==> src/rtl/pi_loop_sequencer.sv <==
// Start/stop, soft-start ramp, bumpless PI handoff, setpoint keys and fault latch for the resonant converter.
// Optional ADC watchdog (and its WDOG_CYC parameter) is built only when SEQ_WDOG_EN is defined.
module pi_loop_sequencer #(
    parameter int CNT_MAX      = 625,
    parameter int CNT_MIN      = 416,
    parameter int RAMP_DIV     = 50,
    parameter int VO_GOAL_DEF  = 3430,
    parameter int VO_GOAL_MAX  = 4000,
    parameter int VO_GOAL_MIN  = 2000,
    parameter int VO_STEP      = 5,
    parameter int HANDOFF_BAND = 64,
    parameter int VO_OVP       = 4050
`ifdef SEQ_WDOG_EN
    ,
    parameter int WDOG_CYC     = 1000
`endif
) (
    input  logic               clk,
    input  logic               rstp,
    input  logic               start,
    input  logic               stop,
    input  logic               fault_clr,
    input  logic               key_add,
    input  logic               key_sub,
    input  logic               adc_valid,
    input  logic signed [12:0] vo,
    input  logic        [11:0] pi_cnt,
    output logic signed [12:0] vo_goal,
    output logic               pi_en,
    output logic               pi_preset,
    output logic        [11:0] preset_cnt,
    output logic        [11:0] freq_cnt,
    output logic               drv_en,
    output logic        [1:0]  state,
    output logic        [1:0]  fault_code
);

    typedef enum logic [1:0] {
        ST_IDLE  = 2'd0,
        ST_SOFT  = 2'd1,
        ST_RUN   = 2'd2,
        ST_FAULT = 2'd3
    } state_t;

    localparam logic [1:0] FC_NONE = 2'b00;
    localparam logic [1:0] FC_OVP  = 2'b01;

    localparam int DIV_W = $clog2(RAMP_DIV + 1);
    localparam logic [DIV_W-1:0] DIV_LAST = DIV_W'(RAMP_DIV - 1);

    localparam logic        [11:0] CNT_MAX_C  = 12'(CNT_MAX);
    localparam logic        [11:0] CNT_MIN_C  = 12'(CNT_MIN);
    localparam logic signed [12:0] GOAL_DEF_C = 13'(VO_GOAL_DEF);
    localparam logic signed [13:0] GOAL_MAX_C = 14'(VO_GOAL_MAX);
    localparam logic signed [13:0] GOAL_MIN_C = 14'(VO_GOAL_MIN);
    localparam logic signed [13:0] STEP_C     = 14'(VO_STEP);
    localparam logic signed [13:0] BAND_C     = 14'(HANDOFF_BAND);
    localparam logic signed [13:0] OVP_C      = 14'(VO_OVP);

    state_t                state_q, state_d;
    logic        [1:0]     fault_code_q, fault_code_d;
    logic signed [12:0]    vo_goal_q, vo_goal_d;
    logic        [11:0]    freq_cnt_q, freq_cnt_d;
    logic        [DIV_W-1:0] div_q, div_d;
    logic                  key_add_q, key_sub_q;

    logic                  add_edge, sub_edge;
    logic signed [13:0]    vo_ext, goal_ext, goal_up, goal_dn;
    logic                  active, ovp_trip, handoff, wdog_trip;
    logic        [11:0]    pi_cnt_clamped;

    assign add_edge = key_add & ~key_add_q;
    assign sub_edge = key_sub & ~key_sub_q;

    // Both operands widened to 14 bits so the goal-minus-band threshold cannot wrap.
    assign vo_ext   = {vo[12], vo};
    assign goal_ext = {vo_goal_q[12], vo_goal_q};
    assign goal_up  = goal_ext + STEP_C;
    assign goal_dn  = goal_ext - STEP_C;

    assign active   = (state_q == ST_SOFT) || (state_q == ST_RUN);
    assign ovp_trip = active && adc_valid && (vo_ext >= OVP_C);
    assign handoff  = adc_valid && (vo_ext >= (goal_ext - BAND_C));

    always_comb begin
        pi_cnt_clamped = pi_cnt;
        if (pi_cnt > CNT_MAX_C) begin
            pi_cnt_clamped = CNT_MAX_C;
        end else if (pi_cnt < CNT_MIN_C) begin
            pi_cnt_clamped = CNT_MIN_C;
        end
    end

`ifdef SEQ_WDOG_EN
    localparam logic [1:0]  FC_WDOG = 2'b10;
    localparam logic [15:0] WDOG_C  = 16'(WDOG_CYC);

    logic [15:0] wdog_q, wdog_d;

    always_comb begin
        wdog_d = wdog_q;
        if (adc_valid || !active) begin
            wdog_d = '0;
        end else if (wdog_q != 16'hFFFF) begin
            wdog_d = wdog_q + 16'd1;
        end
    end

    always_ff @(posedge clk) begin
        if (rstp) begin
            wdog_q <= '0;
        end else begin
            wdog_q <= wdog_d;
        end
    end

    assign wdog_trip = active && (wdog_q >= WDOG_C);
`else
    assign wdog_trip = 1'b0;
`endif

    // State register
    always_ff @(posedge clk) begin
        if (rstp) begin
            state_q      <= ST_IDLE;
            fault_code_q <= FC_NONE;
        end else begin
            state_q      <= state_d;
            fault_code_q <= fault_code_d;
        end
    end

    // Next-state logic: fault beats stop, stop beats handoff/ramp.
    always_comb begin
        state_d      = state_q;
        fault_code_d = fault_code_q;
        case (state_q)
            ST_IDLE: begin
                if (start) begin
                    state_d = ST_SOFT;
                end
            end
            ST_SOFT, ST_RUN: begin
                if (ovp_trip) begin
                    state_d      = ST_FAULT;
                    fault_code_d = FC_OVP;
                end else if (wdog_trip) begin
`ifdef SEQ_WDOG_EN
                    state_d      = ST_FAULT;
                    fault_code_d = FC_WDOG;
`endif
                end else if (stop) begin
                    state_d = ST_IDLE;
                end else if ((state_q == ST_SOFT) && (handoff || (freq_cnt_q == CNT_MAX_C))) begin
                    state_d = ST_RUN;
                end
            end
            ST_FAULT: begin
                if (fault_clr && !start) begin
                    state_d      = ST_IDLE;
                    fault_code_d = FC_NONE;
                end
            end
            default: begin
                state_d = ST_IDLE;
            end
        endcase
    end

    // Output logic
    always_comb begin
        drv_en    = 1'b0;
        pi_en     = 1'b0;
        pi_preset = 1'b1;
        case (state_q)
            ST_SOFT: begin
                drv_en = 1'b1;
            end
            ST_RUN: begin
                drv_en    = 1'b1;
                pi_en     = 1'b1;
                pi_preset = 1'b0;
            end
            default: begin
            end
        endcase
    end

    // The RUN update uses pi_cnt registered, so the first RUN cycle still shows the ramp value.
    always_comb begin
        div_d      = '0;
        freq_cnt_d = CNT_MIN_C;
        case (state_q)
            ST_SOFT: begin
                freq_cnt_d = freq_cnt_q;
                if (div_q == DIV_LAST) begin
                    div_d = '0;
                    if (freq_cnt_q < CNT_MAX_C) begin
                        freq_cnt_d = freq_cnt_q + 12'd1;
                    end
                end else begin
                    div_d = div_q + 1'b1;
                end
            end
            ST_RUN: begin
                freq_cnt_d = pi_cnt_clamped;
            end
            default: begin
            end
        endcase
        if ((state_d == ST_IDLE) || (state_d == ST_FAULT)) begin
            div_d      = '0;
            freq_cnt_d = CNT_MIN_C;
        end
    end

    always_comb begin
        vo_goal_d = vo_goal_q;
        if (add_edge && !sub_edge) begin
            vo_goal_d = (goal_up > GOAL_MAX_C) ? GOAL_MAX_C[12:0] : goal_up[12:0];
        end else if (sub_edge && !add_edge) begin
            vo_goal_d = (goal_dn < GOAL_MIN_C) ? GOAL_MIN_C[12:0] : goal_dn[12:0];
        end
    end

    always_ff @(posedge clk) begin
        if (rstp) begin
            vo_goal_q  <= GOAL_DEF_C;
            freq_cnt_q <= CNT_MIN_C;
            div_q      <= '0;
            key_add_q  <= 1'b0;
            key_sub_q  <= 1'b0;
        end else begin
            vo_goal_q  <= vo_goal_d;
            freq_cnt_q <= freq_cnt_d;
            div_q      <= div_d;
            key_add_q  <= key_add;
            key_sub_q  <= key_sub;
        end
    end

    assign vo_goal    = vo_goal_q;
    assign freq_cnt   = freq_cnt_q;
    assign preset_cnt = freq_cnt_q;
    assign state      = state_q;
    assign fault_code = fault_code_q;

endmodule

==> config.mk <==
export PLATFORM = asap7
export DESIGN_NAME = pi_loop_sequencer
export DESIGN_NICKNAME = d
export VERILOG_FILES = /design/src/rtl/pi_loop_sequencer.sv
export SDC_FILE = /design/constraint.sdc
export NUM_CORES = 1
export LEC_CHECK = 0
export BUFFER_PORTS_ARGS = -buffer_cell BUFx4_ASAP7_75t_R
export CAP_MARGIN = 5
export CELL_PAD_IN_SITES_DETAIL_PLACEMENT = 2
export CELL_PAD_IN_SITES_GLOBAL_PLACEMENT = 2
export CORE_MARGIN = 1.2
export CORE_UTILIZATION = 31
export CORNER = BC
export DETAILED_ROUTE_END_ITERATION = 16
export GPL_TIMING_DRIVEN = 0
export PLACE_DENSITY = 0.89
export SYNTH_ARGS = -nofsm -noshare
export SYNTH_HDL_FRONTEND = slang
export SYNTH_SLANG_ARGS = --single-unit
==> constraint.sdc <==
# times in ps, capacitances in fF
create_clock -name clk -period 200 [get_ports clk]
set_input_delay 10 -clock clk [delete_from_list [all_inputs] [get_ports clk]]
set_output_delay 10 -clock clk [all_outputs]
set_load 0.5 [all_outputs]
==> metrics.csv, run 1 <==
stage;metric;value;unit
sta;minimum clock period;239.1;ps
worst_hold_path;hold path startpoint;rstp;
placement;IO Port Bufs;75;
sta;Max-slew headroom;81.38;%
sta;skew final;2.472;ps
placement;Post-Place Worst Slack;-39.82;ps
setup_path;reg2reg start;vo_goal[2]$_SDFFE_PP1P_;
detailed_routing;Vias/cell;7.155;
setup_path;critical path class;flop to flop;
setup_path;Reg2Reg Setup Slack;-39;ps
logic_synthesis;synthesized cell area;47.23;sq um
cts;Reg clk slew, reported paths;20;ps
logic_synthesis;Syn Nets;446;
worst_hold_path;Hold Crit Class;input port to flop;
placement;gpl congestion;0.5108;
power;Max VDD drop;5.492;mV
setup_path;reg2reg path depth;10;
final_layout;diode count;0;
floorplanning;Die H;14.74;um
cts;clock root buffer;BUFx4;
global_routing;pin count of the biggest net entering global routing;13;
sta;final worst slack;-39.15;ps
sta;Slew Limit Fails;0;
detailed_routing;antenna-violating nets left;0;
run;max-cap violation count;0;
detailed_routing;Vias;4572;
logic_synthesis;post-synth cell types;40;
logic_synthesis;Avg Inst Size Synth;0.1143;sq um
logic_synthesis;ys async rst share;0;%
logic_synthesis;sequential area share after synthesis;22.23;%
floorplanning;Die Width;14.74;um
logic_synthesis;Main synth FF type;DFFHQNx1;
floorplanning;Std-Cell Rows;45;
floorplanning;die area;217.3;sq um
final_layout;Layout area overhead;36.52;%
detailed_routing;drt first pass iters;4;
placement;Inst Count DP;578;
setup_path;Arr. time, crit path;273;ps
detailed_routing;Total Wirelength;1612;um
detailed_routing;Remaining DRCs;0;
run_status;status;complete, but fails checks;
floorplanning;io pins;77;
final_layout;share of cells above drive strength 1;50.27;%
sta;actual slew at the worst max-slew pin;59.59;ps
global_routing;Tot GR Track Use;8.709;%
sta;f_max;4.182;GHz
setup_path;CP Data Required Time;233;ps
cts;Clk Latency, worst-skew pair;44;ps
final_layout;fin area;64.47;sq um
worst_hold_path;Hold Path Depth;3;
global_routing;global-route wire length before repair;2407;um
power;LEAKAGE;0.04966;uW
detailed_routing;drt wl/cell;2.523;um
setup_path;CP max FO;6;
floorplanning;core footprint;148.9;sq um
cts;CTS max path bufs;2;
logic_synthesis;Synth top area share;22.23;%
logic_synthesis;Mapped Cells;413;
sta;part of the cycle the worst path needs;119.6;%
setup_path;critical path capture point type;flop;
power;overall power;922.2;uW
logic_synthesis;register bit total from synthesis;36;
global_routing;GRT Residual Overflow;0;
setup_path;reg-to-reg critical path endpoint;vo_goal[7]$_SDFFE_PP0P_;
sta;RSZ-0062 raised after global routing;true;
worst_hold_path;Worst Hold End;vo_goal[2]$_SDFFE_PP1P_;
sta;Setup Viol. Count Final;26;
setup_path;CP Launch Type;flop;
placement;placed instance area;57.75;sq um
cts;H-tree depth;2;
detailed_routing;first-iteration detailed-routing DRC count;62;
final_layout;Layout Nets;581;
sta;count of final hold-check violations;0;
placement;HPWL Detailed;1077;um
power;pwr dens;14300;mW/mm^2
logic_synthesis;synth top area cells;DFFHQNx1, AND3x1, AO21x1;
cts;clock sink count;36;
cts;Num CTS Buffers;5;
floorplanning;initial core utilization;31.71;%
final_layout;Layout Cells excl Fill;639;
sta;total negative slack;-478.6;ps
cts;CTS tree;built;
run_status;failing checks;setup timing;
logic_synthesis;cell taking the most area after synthesis;DFFHQNx1;
logic_synthesis;yosys warns;1;
global_routing;vias in the first global route;4592;
cells by family (layout without fill, tap and decap cells):
kind of cell	after synthesis	after routing	share of synthesized area [%]
compound gates	109	109	26.64
xor+xnor	18	18	6.144
fa+ha+maj	6	6	1.667
buf+inv	89	224	11.98
flops	36	36	22.23
other cells	1	1	0.09262
simple gates	154	155	31.24
power by group:
part / internal, uW / switching, uW / total, uW / leakage [uW]
registers: 286 / 9.06 / 295 / 0.00561
logic: 189 / 163 / 352 / 0.0429
clock network: 162 / 113 / 276 / 0.00111
total: 637 / 285 / 922 / 0.0497
cell usage in the layout, fill, tap and decap left out, types with 4 or more instances in the layout:
master / synthesis / layout
AO32x1: 15 / 15
OA211x2: 13 / 13
AO21x1: 27 / 27
BUFx6f: 8 / 11
OR4x1: 17 / 17
XNOR2x2: 14 / 14
OR3x1: 21 / 21
INVx1: 49 / 46
OR2x2: 14 / 14
AND3x1: 27 / 24
AND2x2: 16 / 13
AOI21x1: 10 / 10
NAND2x2: 2 / 4
BUFx2: 26 / 29
DFFHQNx1: 36 / 34
BUFx4: 0 / 80
NOR2x1: 16 / 16
OA21x2: 17 / 17
INVx2: 2 / 4
NAND2x1: 21 / 19
OAI21x1: 7 / 7
MAJx2: 6 / 6
BUFx3: 3 / 48
AND2x4: 1 / 5
AND4x1: 9 / 9
AO221x1: 6 / 6
synthesized netlist by cell type (3+ instances only):
master and number:
NOR2x1 16, OAI22x1 3, AND2x2 16, AO21x1 27
AND3x1 27, AOI21x1 10, BUFx3 3, AND4x1 9
DFFHQNx1 36, OAI21x1 7, AOI22x1 3, MAJx2 6
INVx1 49, AO32x1 15, AO221x1 6, XNOR2x2 14
OA211x2 13, NAND3x1 4, NAND2x1 21, OR2x2 14
XOR2x2 3, OR4x1 17, OA21x2 17, OR3x1 21
BUFx6f 8, BUFx2 26, AND5x1 3
metal layers:
| layer | vias to the layer above | global-route usage (%) | wire (um) | part of all wire, % |
|---|---|---|---|---|
| M1 | 1719 | - | - | - |
| M2 | 2583 | 16.67 | 567 | 35 |
| M3 | 215 | 20.92 | 896 | 56 |
| M4 | 55 | 1.809 | 92 | 5.7 |
| M5 | 0 | 2.043 | 55 | 3.4 |
| M6 | 0 | 0 | 0 | 0 |
| M7 | - | 0 | 0 | 0 |
timing repair:
| action | 4_1_cts | 5_1_grt |
|---|---|---|
| pin swaps | 25 | 11 |
| endpoints found under the hold margin | 3 | 0 |
| gates cloned | 1 | 1 |
| setup buffers | 38 | 8 |
| gates resized for setup | 19 | 9 |
| hold buffers | 8 | 0 |
| endpoints found under the setup margin | 32 | 28 |
state kept, by name, summed over array words and instances (netlist names):
register,cells
fault_code,1
freq_cnt,12
div_q,6
state,2
key_add_q,1
key_sub_q,1
vo_goal,13
critical path: stages (launching register included):
cell and delay, ps:
DFFHQNx1 49, AO21x1 17, BUFx6f 15, BUFx6f 15, AO21x1 16, OAI22x1 10, AO32x1 29, BUFx6f 18
AO32x1 23, AO221x1 24, OAI22x1 9
layout make-up:
class / count / area [sq um]
buffer: 34 / 3.091
clock buffer: 7 / 1.181
clock inverter: 1 / 0.07290
fill: 961 / 84.46
inverter: 52 / 2.391
multi-input combinational: 288 / 31.94
sequential: 36 / 10.53
tap: 90 / 2.624
tie: 1 / 0.04374
timing repair buffer: 130 / 12.60
through the flow:
| step | util [%] | hold slack, ps |
|---|---|---|
| after global routing | 43.29 | 4.397 |
| after floorplan | - | 12.96 |
| after detailed placement | 38.78 | 31.58 |
| after CTS | 42.76 | 5.494 |
| final | 43.29 | 4.412 |
| after global placement | 38.78 | 31.59 |
worst max-delay path by stage:
stage	startpoint	end	slack, ps	cells past startpoint
after floorplan	vo_goal[0]$_SDFFE_PP0P_	vo_goal[3]$_SDFFE_PP0P_	-27	10
after global placement	vo_goal[0]$_SDFFE_PP0P_	vo_goal[3]$_SDFFE_PP0P_	-37	10
after detailed placement	vo_goal[0]$_SDFFE_PP0P_	vo_goal[3]$_SDFFE_PP0P_	-40	10
after CTS	vo_goal[1]$_SDFFE_PP1P_	vo_goal[7]$_SDFFE_PP0P_	-32	10
after global routing	vo_goal[2]$_SDFFE_PP1P_	vo_goal[5]$_SDFFE_PP1P_	-41	10
final	vo_goal[2]$_SDFFE_PP1P_	vo_goal[7]$_SDFFE_PP0P_	-39	10
(Power assumes the default switching activity.)
==> run 2, diff against run 1 <==
CORE_MARGIN = unset   (was 1.2)
==> metrics.csv, run 2 (same netlist as run 1, synthesis figures left out) <==
stage;metric;value;unit
run_status;status;complete, but fails checks;
run_status;failing checks;setup timing;
detailed_routing;drt first pass iters;4;
sta;total negative slack;-401.3;ps
power;Max VDD drop;4.633;mV
placement;Inst Count DP;578;
setup_path;CP Data Required Time;232;ps
floorplanning;core footprint;149.6;sq um
global_routing;vias in the first global route;4460;
final_layout;share of cells above drive strength 1;50.36;%
detailed_routing;antenna-violating nets left;0;
worst_hold_path;Hold Path Depth;4;
global_routing;pin count of the biggest net entering global routing;13;
final_layout;commonest non-fill, non-tap cell in the layout;BUFx4;
setup_path;Critical Path Source;vo_goal[2]$_SDFFE_PP1P_;
power;overall power;906.1;uW
final_layout;max reg flops;13;
cts;CTS max path bufs;2;
final_layout;diode count;0;
setup_path;CP Launch Type;flop;
detailed_routing;Remaining DRCs;0;
setup_path;Reg2Reg Setup Slack;-31;ps
final_layout;most frequent cells in the layout;BUFx4, BUFx3, INVx1;
sta;f_max;4.320;GHz
placement;IO Port Bufs;75;
final_layout;Layout area overhead;36.77;%
cts;clock root buffer;BUFx4;
cts;Clk Latency, worst-skew pair;43;ps
setup_path;Arr. time, crit path;264;ps
placement;Post-Place Worst Slack;-37.97;ps
sta;actual slew at the worst max-slew pin;60.54;ps
setup_path;reg2reg path depth;10;
setup_path;CP max FO;10;
detailed_routing;Total Wirelength;1546;um
run;max-cap violation count;0;
sta;Max-slew headroom;81.08;%
global_routing;GRT Residual Overflow;0;
sta;RSZ-0062 raised after global routing;true;
floorplanning;Die Width;14.34;um
cts;clock sink count;36;
final_layout;register area;10.53;sq um
cts;H-tree depth;2;
detailed_routing;Vias/cell;6.983;
floorplanning;Die H;14.34;um
detailed_routing;first-iteration detailed-routing DRC count;73;
floorplanning;io pins;77;
sta;minimum clock period;231.5;ps
sta;count of final hold-check violations;0;
floorplanning;Std-Cell Rows;45;
final_layout;Layout Nets;586;
floorplanning;initial core utilization;31.57;%
cts;Num CTS Buffers;5;
sta;part of the cycle the worst path needs;115.7;%
final_layout;Multi-input gate area;31.62;sq um
sta;skew final;2.893;ps
worst_hold_path;Worst Hold End;state[1]$_SDFF_PP0_;
cts;Reg clk slew, reported paths;18;ps
setup_path;reg-to-reg critical path endpoint;vo_goal[7]$_SDFFE_PP0P_;
sta;Slew Limit Fails;0;
sta;hold_ws;5.929;ps
setup_path;reg2reg start;vo_goal[2]$_SDFFE_PP1P_;
power;pwr dens;14030;mW/mm^2
placement;HPWL Detailed;1055;um
detailed_routing;Vias;4497;
detailed_routing;drt wl/cell;2.401;um
floorplanning;die area;205.7;sq um
global_routing;Tot GR Track Use;8.407;%
setup_path;critical path class;flop to flop;
placement;gpl congestion;0.5374;
cts;CTS tree;built;
final_layout;Layout Cells excl Fill;644;
sta;final worst slack;-31.48;ps
sta;Setup Viol. Count Final;25;
global_routing;global-route wire length before repair;2249;um
worst_hold_path;hold path startpoint;rstp;
worst_hold_path;Hold Crit Class;input port to flop;
setup_path;critical path capture point type;flop;
final_layout;# fillers;995;
power;LEAKAGE;0.05011;uW
-- run 2: metal layers --
metal | global-route usage (%) | routed length [um] | up-vias
M7 | 0 | 0 | -
M6 | 0 | 0 | 0
M5 | 1.805 | 37 | 0
M4 | 2.132 | 96 | 48
M3 | 18.84 | 843 | 212
M2 | 17.53 | 569 | 2508
M1 | - | - | 1729
-- run 2: worst max-delay path: stages (launching register included) --
cell and delay, ps:
DFFHQNx1 39, BUFx6f 16, AO21x2 20, BUFx6f 15
AND3x1 16, AO211x2 18, AO32x1 21, BUFx6f 16
AO32x1 23, AO221x1 24, OAI22x1 9
-- run 2: through the flow --
| step | area [sq um] | util (%) |
|---|---|---|
| global route | 64.59 | 43.18 |
| detailed placement | 57.75 | 38.61 |
| floorplan | 47.47 | - |
| finish | 64.59 | 43.18 |
| global placement | 57.75 | 38.61 |
| CTS | 63.01 | 42.12 |
-- run 2: worst max path at each step --
stage | endpoint | slack (ps)
2_1_floorplan | vo_goal[3]$_SDFFE_PP0P_ | -27
3_3_place_gp | vo_goal[3]$_SDFFE_PP0P_ | -37
3_5_place_dp | vo_goal[3]$_SDFFE_PP0P_ | -38
4_1_cts | vo_goal[7]$_SDFFE_PP0P_ | -30
5_1_grt | vo_goal[7]$_SDFFE_PP0P_ | -37
6_report | vo_goal[7]$_SDFFE_PP0P_ | -31
-- run 2: final cells by class --
type | count | area share [%]
plain buffers | 35 | 5.169
repair buffers | 134 | 19.82
inverters | 52 | 3.679
tie cells | 1 | 0.06772
clock inverters | 1 | 0.1129
clock buffers | 7 | 1.828
multi-input cells | 288 | 48.96
flip-flops and latches | 36 | 16.30
well taps | 90 | 4.063
-- run 2: report_power, final --
| group | internal, uW | switching [uW] | leakage, uW |
|---|---|---|---|
| Combinational | 185 | 158 | 0.0434 |
| Clock | 162 | 106 | 0.00111 |
| Sequential | 286 | 9.01 | 0.00561 |
-- run 2: what timing repair did --
item | CTS | global route
hold buffers | 8 | 0
pin swaps | 19 | 23
setup buffers | 32 | 18
cloned | 1 | 1
gates resized for setup | 13 | 6
hold endpoints to repair | 3 | 0
setup endpoints to repair | 32 | 26
==> run 3, diff against run 2 <==
--- a/config.mk
+++ b/config.mk
@@ -14,5 +14,5 @@
 export DETAILED_ROUTE_END_ITERATION = 16
 export GPL_TIMING_DRIVEN = 0
-export PLACE_DENSITY = 0.89
+export PLACE_DENSITY_LB_ADDON = 0.08
 export SYNTH_ARGS = -nofsm -noshare
 export SYNTH_HDL_FRONTEND = slang
==> constraint.sdc (replaced) <==
# times in ps, capacitances in fF
create_clock -name clk -period 200 [get_ports clk]
set_input_delay 50 -clock clk [delete_from_list [all_inputs] [get_ports clk]]
set_output_delay 50 -clock clk [all_outputs]
set_load 0.5 [all_outputs]
==> metrics.csv, run 3 (same netlist as run 1, synthesis figures left out) <==
stage;metric;value;unit
placement;Post-Place Worst Slack;-56.99;ps
detailed_routing;drt first pass iters;5;
sta;Max-slew headroom;81.01;%
setup_path;reg2reg start;vo_goal[2]$_SDFFE_PP1P_;
cts;Clk Latency, worst-skew pair;43;ps
global_routing;M4 Use GR;1.675;%
sta;skew final;3.148;ps
detailed_routing;Remaining DRCs;0;
setup_path;Reg2Reg Setup Slack;-35;ps
worst_hold_path;Hold Path Depth;2;
floorplanning;Std-Cell Rows;45;
power;Max VDD drop;3.929;mV
cts;H-tree depth;2;
placement;IO Port Bufs;75;
power;overall power;900.2;uW
run_status;status;complete, but fails checks;
global_routing;GRT Residual Overflow;0;
final_layout;most frequent cells in the layout;BUFx4, BUFx3, DFFHQNx1;
detailed_routing;first-iteration detailed-routing DRC count;91;
global_routing;pin count of the biggest net entering global routing;12;
placement;placed instance area;57.91;sq um
global_routing;Tot GR Track Use;8.557;%
placement;gpl congestion;0.5463;
power;pwr dens;13610;mW/mm^2
floorplanning;initial core utilization;31.57;%
setup_path;CP most frequent cell;BUFx6f;
cts;Num CTS Buffers;5;
sta;Slew Limit Fails;0;
final_layout;max reg flops;13;
final_layout;Layout Nets;587;
setup_path;slowest stage delay, CP;39;ps
floorplanning;core footprint;149.6;sq um
setup_path;Crit-path slowest cell;DFFHQNx1;
final_layout;share of cells above drive strength 1;54.23;%
sta;minimum clock period;235.1;ps
final_layout;fin area;66.13;sq um
sta;Setup Viol. Count Final;26;
final_layout;diode count;0;
setup_path;CP Launch Type;flop;
power;LEAKAGE;0.05258;uW
floorplanning;die area;205.7;sq um
global_routing;global-route wire length before repair;2242;um
floorplanning;Die Width;14.34;um
cts;CTS tree;built;
sta;f_max;4.253;GHz
sta;total negative slack;-426.7;ps
worst_hold_path;Hold Crit Class;input port to flop;
global_routing;grt M2 use;22.28;%
setup_path;reg2reg path depth;10;
sta;RSZ-0062 raised after global routing;true;
floorplanning;io pins;77;
global_routing;GRT M3 Usage;15.83;%
detailed_routing;antenna-violating nets left;0;
run;max-cap violation count;0;
floorplanning;Die H;14.34;um
sta;part of the cycle the worst path needs;117.6;%
detailed_routing;Total Wirelength;1464;um
cts;CTS max path bufs;2;
setup_path;CP max FO;10;
detailed_routing;Vias;4451;
worst_hold_path;Worst Hold End;key_add_q$_SDFF_PP0_;
final_layout;commonest non-fill, non-tap cell in the layout;BUFx4;
sta;final worst slack;-35.12;ps
run_status;failing checks;setup timing;
global_routing;grt peak-use layer;M2;
setup_path;CP cell instances;BUFx6f -> AO21x1 -> BUFx6f -> AND3x1 -> OA21x2 -> AO32x1 -> BUFx6f -> AO32x1 -> AO221x1 -> OAI22x1;
detailed_routing;Vias/cell;6.901;
cts;clock sink count;36;
global_routing;vias in the first global route;4131;
setup_path;critical path class;flop to flop;
setup_path;critical path capture point type;flop;
setup_path;Arr. time, crit path;267;ps
placement;HPWL Detailed;1078;um
sta;actual slew at the worst max-slew pin;60.75;ps
setup_path;reg-to-reg critical path endpoint;vo_goal[7]$_SDFFE_PP0P_;
detailed_routing;drt wl/cell;2.270;um
cts;clock root buffer;BUFx4;
setup_path;CP Data Required Time;232;ps
final_layout;Layout area overhead;40.04;%
sta;count of final hold-check violations;0;
cts;Reg clk slew, reported paths;19;ps
worst_hold_path;hold path startpoint;key_add;
[run 3: through the flow]
step / utilization, % / hold WS [ps] / std cells
after global placement: 38.71 / 48.43 / 578
after detailed placement: 38.71 / 48.75 / 578
final: 44.21 / 25.54 / 645
after floorplan: - / 46.70 / 413
after CTS: 42.41 / 24.21 / 621
after global routing: 44.21 / 23.26 / 645
[run 3: worst max path at each step]
stage | from | endpoint | slack [ps] | depth (start not counted)
after floorplan | vo_goal[0]$_SDFFE_PP0P_ | vo_goal[3]$_SDFFE_PP0P_ | -27 | 10
after global placement | vo[7] | freq_cnt[2]$_SDFFE_PP0P_ | -55 | 8
after detailed placement | vo[7] | freq_cnt[2]$_SDFFE_PP0P_ | -57 | 8
after CTS | vo_goal[2]$_SDFFE_PP1P_ | vo_goal[7]$_SDFFE_PP0P_ | -32 | 10
after global routing | vo_goal[1]$_SDFFE_PP1P_ | vo_goal[3]$_SDFFE_PP0P_ | -41 | 10
final | vo_goal[2]$_SDFFE_PP1P_ | vo_goal[7]$_SDFFE_PP0P_ | -35 | 10
[run 3: report_power, final]
group	internal, uW	total [uW]	switching (uW)
Combinational	195	357	162
Clock	145	249	105
Sequential	286	294	8.06
[run 3: final cells by class]
class | instances | area (sq um)
plain buffers | 36 | 3.572
inverters | 52 | 2.887
clock buffers | 8 | 1.137
tie cells | 1 | 0.04374
well taps | 90 | 2.624
repair buffers | 134 | 13.41
flip-flops and latches | 36 | 10.56
multi-input cells | 288 | 31.90
fillers | 993 | 83.46
[run 3: repair_timing]
item / 4_1_cts / 5_1_grt
cloned: 1 / 0
hold buffers: 0 / 0
endpoints found under the setup margin: 37 / 42
setup buffers: 34 / 25
pin swaps: 20 / 20
resized for setup: 41 / 26
[run 3: routing by layer]
| metal | share of wire [%] | routed length, um |
|---|---|---|
| M5 | 1.6 | 23 |
| M7 | 0 | 0 |
| M4 | 6.0 | 88 |
| M6 | 0 | 0 |
| M3 | 45 | 658 |
| M2 | 47 | 692 |
[run 3: critical path, delay by kind of cell, from the launching register on]
kind / cells / cell delay, ps
flip-flops: 1 / 39
buffers and inverters: 3 / 49
AO/OA/AOI/OAI: 6 / 114
AND/OR/NAND/NOR: 1 / 17
